==> src/rtl/instr_fetch_unit.sv <==
// Fetch stage: owns the PC, drives the instruction memory address, registers IF/ID.
// Optional memcopy wait state is enabled by defining MCOPY_STALL_EN.
module instr_fetch_unit #(
  parameter int unsigned             INS_ADDRESS = 32,
  parameter int unsigned             INS_W       = 32,
  parameter logic [INS_ADDRESS-1:0]  RESET_PC    = '0,
  parameter logic [INS_ADDRESS-1:0]  PC_STEP     = 'h4,
  parameter logic [INS_W-1:0]        NOP_INSTR   = 'h13
) (
  input  logic                   clk,
  input  logic                   rst_n,
  input  logic                   stall,
  input  logic                   redirect_valid,
  input  logic [INS_ADDRESS-1:0] redirect_target,
`ifdef MCOPY_STALL_EN
  input  logic                   mcopy_done,
`endif
  output logic [INS_ADDRESS-1:0] imem_addr,
  input  logic [INS_W-1:0]       imem_instr,
  output logic [INS_W-1:0]       if_instr,
  output logic [INS_ADDRESS-1:0] if_pc,
  output logic [INS_ADDRESS-1:0] if_pc_next,
  output logic                   if_valid,
  output logic                   halted
);

`ifdef MCOPY_STALL_EN
  typedef enum logic [1:0] {StBoot, StRun, StHalt, StMcopyWait} state_e;
`else
  typedef enum logic [1:0] {StBoot, StRun, StHalt} state_e;
`endif

  state_e                 state_q, state_d;
  logic [INS_ADDRESS-1:0] pc_q, pc_d;
  logic [INS_W-1:0]       if_instr_q, if_instr_d;
  logic [INS_ADDRESS-1:0] if_pc_q, if_pc_d;
  logic [INS_ADDRESS-1:0] if_pc_next_q, if_pc_next_d;
  logic                   if_valid_q, if_valid_d;
  logic                   halted_q, halted_d;

  always_comb begin
    state_d      = state_q;
    pc_d         = pc_q;
    if_instr_d   = if_instr_q;
    if_pc_d      = if_pc_q;
    if_pc_next_d = if_pc_next_q;
    if_valid_d   = if_valid_q;
    halted_d     = halted_q;

    case (state_q)
      StBoot: begin
        if_valid_d = 1'b0;
        state_d    = StRun;
      end
      StRun: begin
        if (redirect_valid) begin
          // Redirect wins over stall; the word in flight is wrong-path.
          pc_d       = redirect_target;
          if_instr_d = NOP_INSTR;
          if_valid_d = 1'b0;
        end else if (stall) begin
          // Everything holds.
        end else if (imem_instr == '0) begin
          if_valid_d = 1'b0;
          halted_d   = 1'b1;
          state_d    = StHalt;
        end else begin
          if_instr_d   = imem_instr;
          if_pc_d      = pc_q;
          if_pc_next_d = pc_q + PC_STEP;
          if_valid_d   = 1'b1;
          pc_d         = pc_q + PC_STEP;
`ifdef MCOPY_STALL_EN
          if (imem_instr[6:0] == 7'b1111111) state_d = StMcopyWait;
`endif
        end
      end
      StHalt: begin
        if_valid_d = 1'b0;
        if (redirect_valid) begin
          pc_d       = redirect_target;
          if_instr_d = NOP_INSTR;
          halted_d   = 1'b0;
          state_d    = StRun;
        end
      end
`ifdef MCOPY_STALL_EN
      StMcopyWait: begin
        // Memcopy already issued once; hold fetch until the copy engine finishes.
        if_valid_d = 1'b0;
        if (redirect_valid) begin
          pc_d       = redirect_target;
          if_instr_d = NOP_INSTR;
          state_d    = StRun;
        end else if (mcopy_done) begin
          state_d = StRun;
        end
      end
`endif
      default: state_d = StBoot;
    endcase
  end

  always_ff @(posedge clk or negedge rst_n) begin
    if (!rst_n) begin
      state_q      <= StBoot;
      pc_q         <= RESET_PC;
      if_instr_q   <= NOP_INSTR;
      if_pc_q      <= RESET_PC;
      if_pc_next_q <= RESET_PC + PC_STEP;
      if_valid_q   <= 1'b0;
      halted_q     <= 1'b0;
    end else begin
      state_q      <= state_d;
      pc_q         <= pc_d;
      if_instr_q   <= if_instr_d;
      if_pc_q      <= if_pc_d;
      if_pc_next_q <= if_pc_next_d;
      if_valid_q   <= if_valid_d;
      halted_q     <= halted_d;
    end
  end

  assign imem_addr  = pc_q;
  assign if_instr   = if_instr_q;
  assign if_pc      = if_pc_q;
  assign if_pc_next = if_pc_next_q;
  assign if_valid   = if_valid_q;
  assign halted     = halted_q;

endmodule

==> config.mk <==
export PLATFORM = ihp-sg13g2
export DESIGN_NAME = instr_fetch_unit
export DESIGN_NICKNAME = d
export VERILOG_FILES = /design/src/rtl/instr_fetch_unit.sv
export SDC_FILE = /design/constraint.sdc
export NUM_CORES = 1
export LEC_CHECK = 0
export BUFFER_PORTS_ARGS = -buffer_cell sg13g2_buf_2
export CORE_MARGIN = 17
export CORE_UTILIZATION = 37
export DETAILED_ROUTE_END_ITERATION = 10
export GPL_ROUTABILITY_DRIVEN = 0
export HOLD_SLACK_MARGIN = 0.15
export PLACE_DENSITY = 0.66
export SLEW_MARGIN = 0
export SYNTH_ARGS = -nofsm -noshare
export SYNTH_HDL_FRONTEND = slang
export SYNTH_SLANG_ARGS = --single-unit
==> constraint.sdc <==
create_clock -name clk -period 1.5 [get_ports clk]
set_input_delay 0.15 -clock clk [delete_from_list [all_inputs] [get_ports clk]]
set_output_delay 0.15 -clock clk [all_outputs]
set_load 0.005 [all_outputs]
# ---- After elaboration in Yosys (flattened, before gate mapping)
# Index checks and enable logic that the tools add are counted.
# W data, S select, Z words.
dict set report totals {
  ff_bits 132
  elab_cells 53
  input_bits 68
  output_inout_bits 130
}
dict set report op_classes {
  bitwise_logic 3
  add_sub_neg 1
  reduce_logical 10
  n_eq_ne 8
  mux 24
}
# operator n
set op_table {}
lappend op_table {{$mux W32} 8}
lappend op_table {{$pmux W32 S2} 2}
lappend op_table {{$add A32 B3 Y32 const B} 1}
lappend op_table {{$logic_not A32 Y1} 1}
lappend op_table {{$reduce_and A4 Y1} 3}
lappend op_table {{$mux W2} 4}
lappend op_table {{$ne A2 B2 Y1 const B} 4}
lappend op_table {{$mux W1} 7}
lappend op_table {{$ne A3 B3 Y1 const B} 2}
lappend op_table {{$pmux W2 S3} 1}
lappend op_table {{$reduce_and A5 Y1} 1}
lappend op_table {{$pmux W1 S2} 2}
lappend op_table {{$reduce_bool A2 Y1} 2}
lappend op_table {{$not A1 Y1} 3}
lappend op_table {{$eq A2 B1 Y1 const B} 1}
lappend op_table {{$eq A2 B2 Y1 const B} 1}
lappend op_table {{$logic_not A2 Y1} 1}
lappend op_table {{$reduce_and A2 Y1} 1}
lappend op_table {{$reduce_or A2 Y1} 1}

# ---- Depth between registers and ports, before layout
# Gate-level depths: netlist (run 1).
dict set report logic_depth {
  depth_word 5
  mapped_depth 10
  mapped_depth_nobuf 5
}

# ---- Worst setup path after synthesis (run 1)
# No wires, ideal clock.
dict set report synth_path {
  path_type {register to register}
  startpoint {reg pc_q[8], in the netlist imem_addr[8]}
  endpoint {reg if_pc_next_q[20], in the netlist if_pc_next[20]}
  path_buffers 2
  setup_time_ps 122
  t_required_ps 1378
  setup_slack_ps 179
  synth_period_minus_slack_ps 1321
  arrival_time_ps 1199
  stages_incl_launch_ff 8
  path_cell_list {dfrbpq_1 > buf_8 > nand4_1 > buf_4 > nor4_2 > nand3_1 > xnor2_1 > mux2_1}
}
dict set report synth_between {
  elab_chain_len 1
}
# item line_no
set synth_rtl {}
lappend synth_rtl {{start: declaration} 34} ;# logic [INS_ADDRESS-1:0] pc_q, pc_d;
lappend synth_rtl {{start signal: assignment} 115} ;# pc_q <= pc_d;
lappend synth_rtl {{$add A32 B3 Y32} 70} ;# if_pc_next_d = pc_q + PC_STEP;
lappend synth_rtl {{end signal: assignment} 110} ;# if_pc_next_q <= RESET_PC + PC_STEP;
lappend synth_rtl {{end signal: assignment} 118} ;# if_pc_next_q <= if_pc_next_d;
lappend synth_rtl {{end: declaration} 37} ;# logic [INS_ADDRESS-1:0] if_pc_next_q, if_pc_next_d;
# No other way between the ends.
# A chain may end at the register's enable or synchronous reset.

# ---- Worst setup path after layout (run 1)
dict set report layout_path {
  startpoint {in imem_instr[4]}
  endpoint {reg if_pc_next_q[10], in the netlist if_pc_next[10]}
}
dict set report layout_between {
  elab_chain_len 3
}
# item line_no
set layout_rtl {}
lappend layout_rtl {{start: declaration} 19} ;# input logic [INS_W-1:0] imem_instr,
lappend layout_rtl {{$logic_not A32 Y1} 63} ;# end else if (imem_instr == '0) begin
lappend layout_rtl {{$not A1 Y1 (no line)} --}
lappend layout_rtl {{$reduce_and A4 Y1 (no line)} --}
# No other way between the ends.

==> flow_summary.rst, run 1 <==
.. list-table::
   :header-rows: 1

   * - Metric
     - Value
   * - Run status
     - finished with violations
   * - Failing checks
     - max-fanout violations
   * - Register-to-register setup slack
     - about 110 ps
   * - Number of detailed-route iterations in the first pass
     - 5
   * - Synthesized instance count
     - 633
   * - Capture point of the worst reg-to-reg path
     - if_pc[30]
   * - Kind of launch point of the worst setup path
     - primary input
   * - Largest net degree at the start of global routing
     - 17
   * - Cell Count Post-Placement
     - 894
   * - Post-route non-filler standard cell count
     - 1020
   * - Per-cell routed wire length
     - about 30 um
   * - Yosys warns
     - 1
   * - I/O pin cnt
     - 198
   * - Count of unique library cells instantiated by Yosys
     - 30
   * - Tightest Hold Check Type
     - register to register
   * - Max frequency
     - 685 MHz
   * - Cell Pwr Density
     - 676 nW/um2
   * - Final HPWL from detailed placement
     - 23100 um
   * - Worst IR drop on VDD
     - 12700 uV
   * - Antenna Diode Count
     - 0
   * - Pins over their fanout limit
     - 1
   * - Remaining routing DRC violations
     - 0
   * - Hold-critical path depth
     - 1
   * - Detailed-route vias per instance
     - 5.82
   * - Max clock buf depth
     - 3
   * - Wire length of the first global-routing pass
     - 45100 um
   * - R2R depth
     - 8
   * - Effective utilization at floorplan
     - approximately 38%
   * - Overall die width
     - 216 um
   * - Overall fraction of global-route tracks in use
     - 8.59%
   * - Utilization after layout
     - 53.4%
   * - Largest clock skew in the final design
     - 6.65 ps
   * - Crit path capture type
     - register
   * - Total count of hold-check failures in the final report
     - 0
   * - Cell Area, Synth
     - 12200 um2
   * - Clk sinks
     - 130
   * - Most common cell after layout, fill and taps aside
     - sg13g2_buf_2
   * - Worst reg2reg startpoint
     - state_q[0]
   * - Post-synthesis register bit count
     - 130
   * - CP max FO
     - 8
   * - Number of antenna violations at the first check in global routing
     - 0
   * - Taps Inserted
     - 0
   * - Final period utilization
     - between 90% and 100%
   * - Max H-tree Level
     - 5
   * - Final total power
     - ~12000 uW
   * - Fin Hold WS
     - 308 ps
   * - Post-detailed-route count of antenna-violating nets
     - 0
   * - Num CTS Buffers
     - between 40 and 50
   * - Via count
     - 5937
   * - Residual overflow from global routing
     - 0
   * - Hold_sp
     - if_instr[4]
   * - Number of nets in the layout
     - 1088
   * - Hold worst-path end
     - if_instr[4]
   * - Vias in the first global route
     - about 6500
   * - Fraction of final layout cells sized beyond drive strength 1
     - between 20% and 30%
   * - Worst Path Arrival
     - about 1700 ps
   * - Worst Max-Slew Pin Slew
     - 254 ps
   * - Clock tree from TritonCTS
     - done
   * - Clock latency at the later pin of the worst-skew pair
     - around 370 ps
   * - Fin. max-slew vios
     - 0
   * - Clock Tree Root
     - sg13g2_buf_8
   * - Most used cells in the layout excluding fill and tap cells
     - 216 x sg13g2_buf_2, 130 x sg13g2_dfrbpq_1, 98 x sg13g2_buf_1
   * - Leakage component of the power
     - 1.09 uW
   * - Number of violations of the max-capacitance limit
     - 0
   * - Layout Area Growth over Synthesis
     - 40.6%
   * - Die Outline Area
     - 46600 um2
   * - Iteration-0 DRC count of the detailed router
     - ~260
   * - Vert. Die Dim
     - 216 um
   * - CP Class
     - primary input to register
   * - Number of buffers added on ports
     - 197
   * - Floorplan Core Area
     - roughly 32000 um2
   * - Post-Syn Nets
     - about 700
   * - Headroom to the max-slew limit
     - between 80% and 90%
   * - Required arrival time at the worst endpoint
     - ~1800 ps
   * - Setup TNS after final layout
     - 0 ps
   * - Final Critical Period
     - between 1000 and 1500 ps
   * - Setup Viol. Count Final
     - 0
   * - Sequential-to-total area share from yosys stat
     - 52.1%
   * - Clock edge transition at the registers on the reported setup and hold paths
     - 20 ps
   * - Synthesized area per cell
     - approximately 19 um2
   * - Flip-flop cell with the highest count after synthesis
     - sg13g2_dfrbpq_1
   * - First element of the critical path
     - imem_instr[4]
   * - Total Routed Length
     - 30300 um
   * - Row count
     - 47
[flip-flops by register name (all words and copies together) (netlist names)]
register    count
if_pc_next     30
imem_addr      32
if_instr       32
if_valid        1
if_pc          32
state_q         2
halted          1
[routing by layer]
| metal | vias up | part of all wire [%] | routed length [um] | GRT usage, % |
|---|---|---|---|---|
| Metal5 | - | 0 | 0 | 0 |
| Metal4 | 0 | 2.6 | 797 | 0.142 |
| Metal3 | 135 | 46 | 14000 | 14.4 |
| Metal2 | 2699 | 51 | 15500 | 20.4 |
| Metal1 | 3103 | - | - | - |
[logic make-up after synthesis]
logic type	count (synthesis)	share of synthesized area [%]
buffers and inverters	91	6.85
AO/OA/AOI/OAI	103	8.70
XOR/XNOR	29	3.44
multiplexers	93	13.8
flip-flops	130	52.1
AND/OR/NAND/NOR	187	15.2
[stage by stage]
step	worst slack, ps	instance area, um2
2_1_floorplan	179	12200
3_3_place_gp	28.2	14400
3_5_place_dp	-19.0	14400
4_1_cts	10.5	17100
5_1_grt	-9.58	17200
6_report	39.5	17200
[worst max path at each step]
| stage | depth (start not counted) | slack, ps | endpoint |
|---|---|---|---|
| final | 11 | 40 | if_pc_next[10] |
| after global routing | 11 | -10 | if_pc[15] |
| after CTS | 9 | 10 | state_q[0] |
| after detailed placement | 9 | -20 | imem_addr[15] |
| after global placement | 6 | 30 | if_pc_next[20] |
| after floorplan | 7 | 180 | if_pc_next[20] |
[Yosys cell counts (10+ instances only)]
| master | n | area share [%] |
|---|---|---|
| sg13g2_nand3_1 | 12 | 0.89 |
| sg13g2_o21ai_1 | 43 | 3.2 |
| sg13g2_nor4_2 | 11 | 2.0 |
| sg13g2_buf_2 | 23 | 1.7 |
| sg13g2_a22oi_1 | 28 | 2.5 |
| sg13g2_nor4_1 | 10 | 0.89 |
| sg13g2_a21o_1 | 10 | 1.0 |
| sg13g2_xnor2_1 | 25 | 3.0 |
| sg13g2_nor2_1 | 28 | 1.7 |
| sg13g2_dfrbpq_1 | 130 | 52 |
| sg13g2_a21oi_1 | 14 | 1.0 |
| sg13g2_mux2_1 | 93 | 14 |
| sg13g2_nand2_1 | 28 | 1.7 |
| sg13g2_inv_1 | 26 | 1.2 |
| sg13g2_buf_1 | 28 | 1.7 |
| sg13g2_and2_1 | 42 | 3.1 |
| sg13g2_nand4_1 | 16 | 1.4 |
[power by group]
group	switching [uW]	internal (uW)	total [uW]
clock	1260	3160	4420
sequential	218	5360	5570
combinational	721	913	1630
total	2200	9430	11600
[layout make-up]
class / instances / area, um2
inverter: 26 / 142
sequential: 130 / 6370
clock buffer: 49 / 1500
fill: 1752 / 15000
timing repair buffer: 401 / 4110
multi-input combinational: 412 / 5070
clock inverter: 2 / 10.9
[timing repair]
action	in CTS	in global routing
pin swaps	1	10
resized for setup	0	19
endpoints found under the setup margin	1	109
setup buffers	0	9
hold buffers	68	0
hold endpoints to repair	72	0
[worst max-delay path, cell delays in order]
cell                  delay, ps
sg13g2_dlygate4sd3_1        370
sg13g2_buf_2                100
sg13g2_nor4_2               160
sg13g2_nand4_1              140
sg13g2_buf_2                120
sg13g2_o21ai_1               90
sg13g2_buf_2                120
sg13g2_nor2_1                90
sg13g2_buf_2                130
sg13g2_buf_4                120
sg13g2_mux2_1               140
Note: power is estimated with default switching activity, not from simulation.
==> run 2, diff against run 1 <==
- CORE_UTILIZATION: 37 -> 35
- PLACE_DENSITY: 0.66 -> 0.63
==> run 2 against run 1 <==
The flow still finishes with violations (max-fanout violations). Clock skew about the same. Sequential cell count unchanged. Global-route usage decreased by 0.39 points. Largest cell class unchanged.
==> flow_summary.rst, run 2 (synthesis results as in run 1) <==
.. list-table::
   :header-rows: 1

   * - Metric
     - Value
   * - Area taken by multi-input logic gates
     - 5030 um2 (-0.82%)
   * - Total count of hold-check failures in the final report
     - 0 (unchanged)
   * - Number of buffers added on ports
     - 197 (unchanged)
   * - Setup crit end
     - if_pc_next[6]
   * - Detailed-route vias per instance
     - 5.80 (-0.44%)
   * - Final period utilization
     - 97.6% (+0.28 points)
   * - Most common cell after layout, fill and taps aside
     - sg13g2_buf_2
   * - Pins over their fanout limit
     - 1 (unchanged)
   * - Largest net degree at the start of global routing
     - 17 (unchanged)
   * - Setup Viol. Count Final
     - 0 (unchanged)
   * - Clock edge transition at the registers on the reported setup and hold paths
     - 20 ps (about the same)
   * - Clock Tree Root
     - sg13g2_buf_8
   * - Taps Inserted
     - 0 (unchanged)
   * - Final HPWL from detailed placement
     - 23300 um (+0.63%)
   * - Worst Max-Slew Pin Slew
     - 314 ps (+59.5 ps)
   * - Clock latency at the later pin of the worst-skew pair
     - 370 ps (about the same)
   * - Most used cells in the layout excluding fill and tap cells
     - 216 x sg13g2_buf_2, 130 x sg13g2_dfrbpq_1, 93 x sg13g2_mux2_1
   * - Num CTS Buffers
     - 49 (unchanged)
   * - Max frequency
     - 683 MHz (-0.28%)
   * - Row count
     - 48 (+2.1%)
   * - Worst IR drop on VDD
     - 10500 uV (-17%)
   * - Kind of launch point of the worst setup path
     - primary input
   * - Tightest Hold Check Type
     - primary input to async pin
   * - I/O pin cnt
     - 198 (unchanged)
   * - Capture point of the worst reg-to-reg path
     - if_pc_next[23]
   * - Register-to-register setup slack
     - 140 ps (+30 ps)
   * - Metal3 layer wire length in the routed design
     - 14700 um (+4.4%)
   * - Total Routed Length
     - 30200 um (-0.31%)
   * - Max clock buf depth
     - 3 (unchanged)
   * - Leakage component of the power
     - 1.18 uW (+8.9%)
   * - Wire length of the first global-routing pass
     - 45400 um (+0.64%)
   * - Final Critical Period
     - 1460 ps (+4.16 ps)
   * - Number of inserted filler cells in the final layout
     - 1901 (+8.5%)
   * - Sum of Metal4 wire segment lengths after detailed routing
     - 614 um (-23%)
   * - Headroom to the max-slew limit
     - 87.5% (-2.4 points)
   * - Layout Area Growth over Synthesis
     - 39.7%
   * - Fin. max-slew vios
     - 0 (unchanged)
   * - Floorplan Core Area
     - 33800 um2 (+4.8%)
   * - Largest clock skew in the final design
     - 6.62 ps (-0.0291 ps)
   * - Iteration-0 DRC count of the detailed router
     - 315 (+24%)
   * - Worst reg2reg startpoint
     - imem_addr[4]
   * - Required arrival time at the worst endpoint
     - 1750 ps (about the same)
   * - Residual overflow from global routing
     - 0 (unchanged)
   * - Crit path capture type
     - register
   * - Clk sinks
     - 130 (unchanged)
   * - Number of antenna violations at the first check in global routing
     - 0 (unchanged)
   * - Wire length on Metal2
     - 14900 um (-3.6%)
   * - Cell Pwr Density
     - 682 nW/um2 (+0.83%)
   * - Worst Path Arrival
     - 1710 ps (about the same)
   * - Remaining routing DRC violations
     - 0 (unchanged)
   * - Effective utilization at floorplan
     - 36.2% (-1.7 points)
   * - Max H-tree Level
     - 5 (unchanged)
   * - Per-cell routed wire length
     - 29.9 um (+0.68%)
   * - R2R depth
     - 6 (-2)
   * - Setup TNS after final layout
     - 0 ps (unchanged)
   * - Footprint of the flip-flops and latches
     - 6370 um2 (unchanged)
   * - Number of nets in the layout
     - 1078 (-0.92%)
   * - Antenna Diode Count
     - 0 (unchanged)
   * - Number of violations of the max-capacitance limit
     - 0 (unchanged)
   * - First element of the critical path
     - imem_instr[25]
   * - CP Class
     - primary input to register
   * - Post-detailed-route count of antenna-violating nets
     - 0 (unchanged)
   * - Overall die width
     - 221 um (+2.4%)
   * - Overall fraction of global-route tracks in use
     - 8.21% (-0.39 points)
   * - Via count
     - 5853 (-1.4%)
   * - Vias in the first global route
     - 6328 (-2.1%)
   * - Number of detailed-route iterations in the first pass
     - 4 (-1)
   * - Clock tree from TritonCTS
     - done
   * - Fin Hold WS
     - 167 ps (-142 ps)
   * - Failing checks
     - max-fanout violations
   * - CP max FO
     - 8 (unchanged)
   * - Vert. Die Dim
     - 221 um (+2.4%)
   * - Die Outline Area
     - 48800 um2 (+4.8%)
   * - Run status
     - finished with violations
   * - Fraction of final layout cells sized beyond drive strength 1
     - 29.5% (-0.30 points)
-- run 2: cell count changes in the layout (fill, tap and decap cells not counted), sizes merged --
| cell | change |
|---|---|
| dlygate4sd3 | -1 |
| buf | -9 |
-- run 2: metal layers --
metal / global-route usage, % / up-vias / share of wire (%)
Metal5: 0 / - / 0.086
Metal3: 14.5 / 99 / 49
Metal1: - / 3077 / -
Metal2: 18.7 / 2674 / 49
Metal4: 0.0269 / 3 / 2.0
-- run 2: how the worst min path moves through the flow --
stage	from	to	cells past startpoint
6_report	rst_n	if_instr[30]	2
4_1_cts	rst_n	if_instr[29]	2
3_3_place_gp	halted	halted	2
3_5_place_dp	halted	halted	2
5_1_grt	rst_n	if_instr[29]	2
2_1_floorplan	rst_n	halted	0
-- run 2: critical path, cell delays in order --
cell                  delay, ps
sg13g2_dlygate4sd3_1        370
sg13g2_buf_2                 90
sg13g2_nor4_2               160
sg13g2_nand4_1              140
sg13g2_buf_2                120
sg13g2_o21ai_1               90
sg13g2_buf_2                130
sg13g2_nor2_1                70
sg13g2_buf_4                100
sg13g2_buf_2                130
sg13g2_mux2_1               150
-- run 2: area by class of cell --
cell class                      instances  area share [%]
Multi-Input combinational cell        412            29.4
Clock buffer                           49            8.80
Sequential cell                       130            37.3
Clock inverter                          2          0.0637
Inverter                               26           0.828
Timing Repair Buffer                  391            23.6
-- run 2: where the power goes --
group	switching, uW	internal, uW	total [uW]
clock	1290	3160	4450
combinational	727	912	1640
sequential	205	5350	5560
-- run 2: stage by stage --
stage	power [uW]	setup slack (ps)	instance area [um2]	utilization [%]	instances
6_report	11600	35.3	17100	50.6	1010
5_1_grt	12100	-17.3	17100	50.6	1010
4_1_cts	11700	15.6	17000	50.4	1006
3_5_place_dp	7130	-19.7	14400	42.7	889
3_3_place_gp	7110	9.99	14400	42.7	889
2_1_floorplan	6330	179	12200	-	633
-- run 2: repair_timing --
| item | CTS | global route |
|---|---|---|
| endpoints found under the hold margin | 68 | 0 |
| endpoints found under the setup margin | 0 | 103 |
| setup buffers | 0 | 4 |
| gates resized for setup | 0 | 6 |
| hold buffers | 66 | 0 |
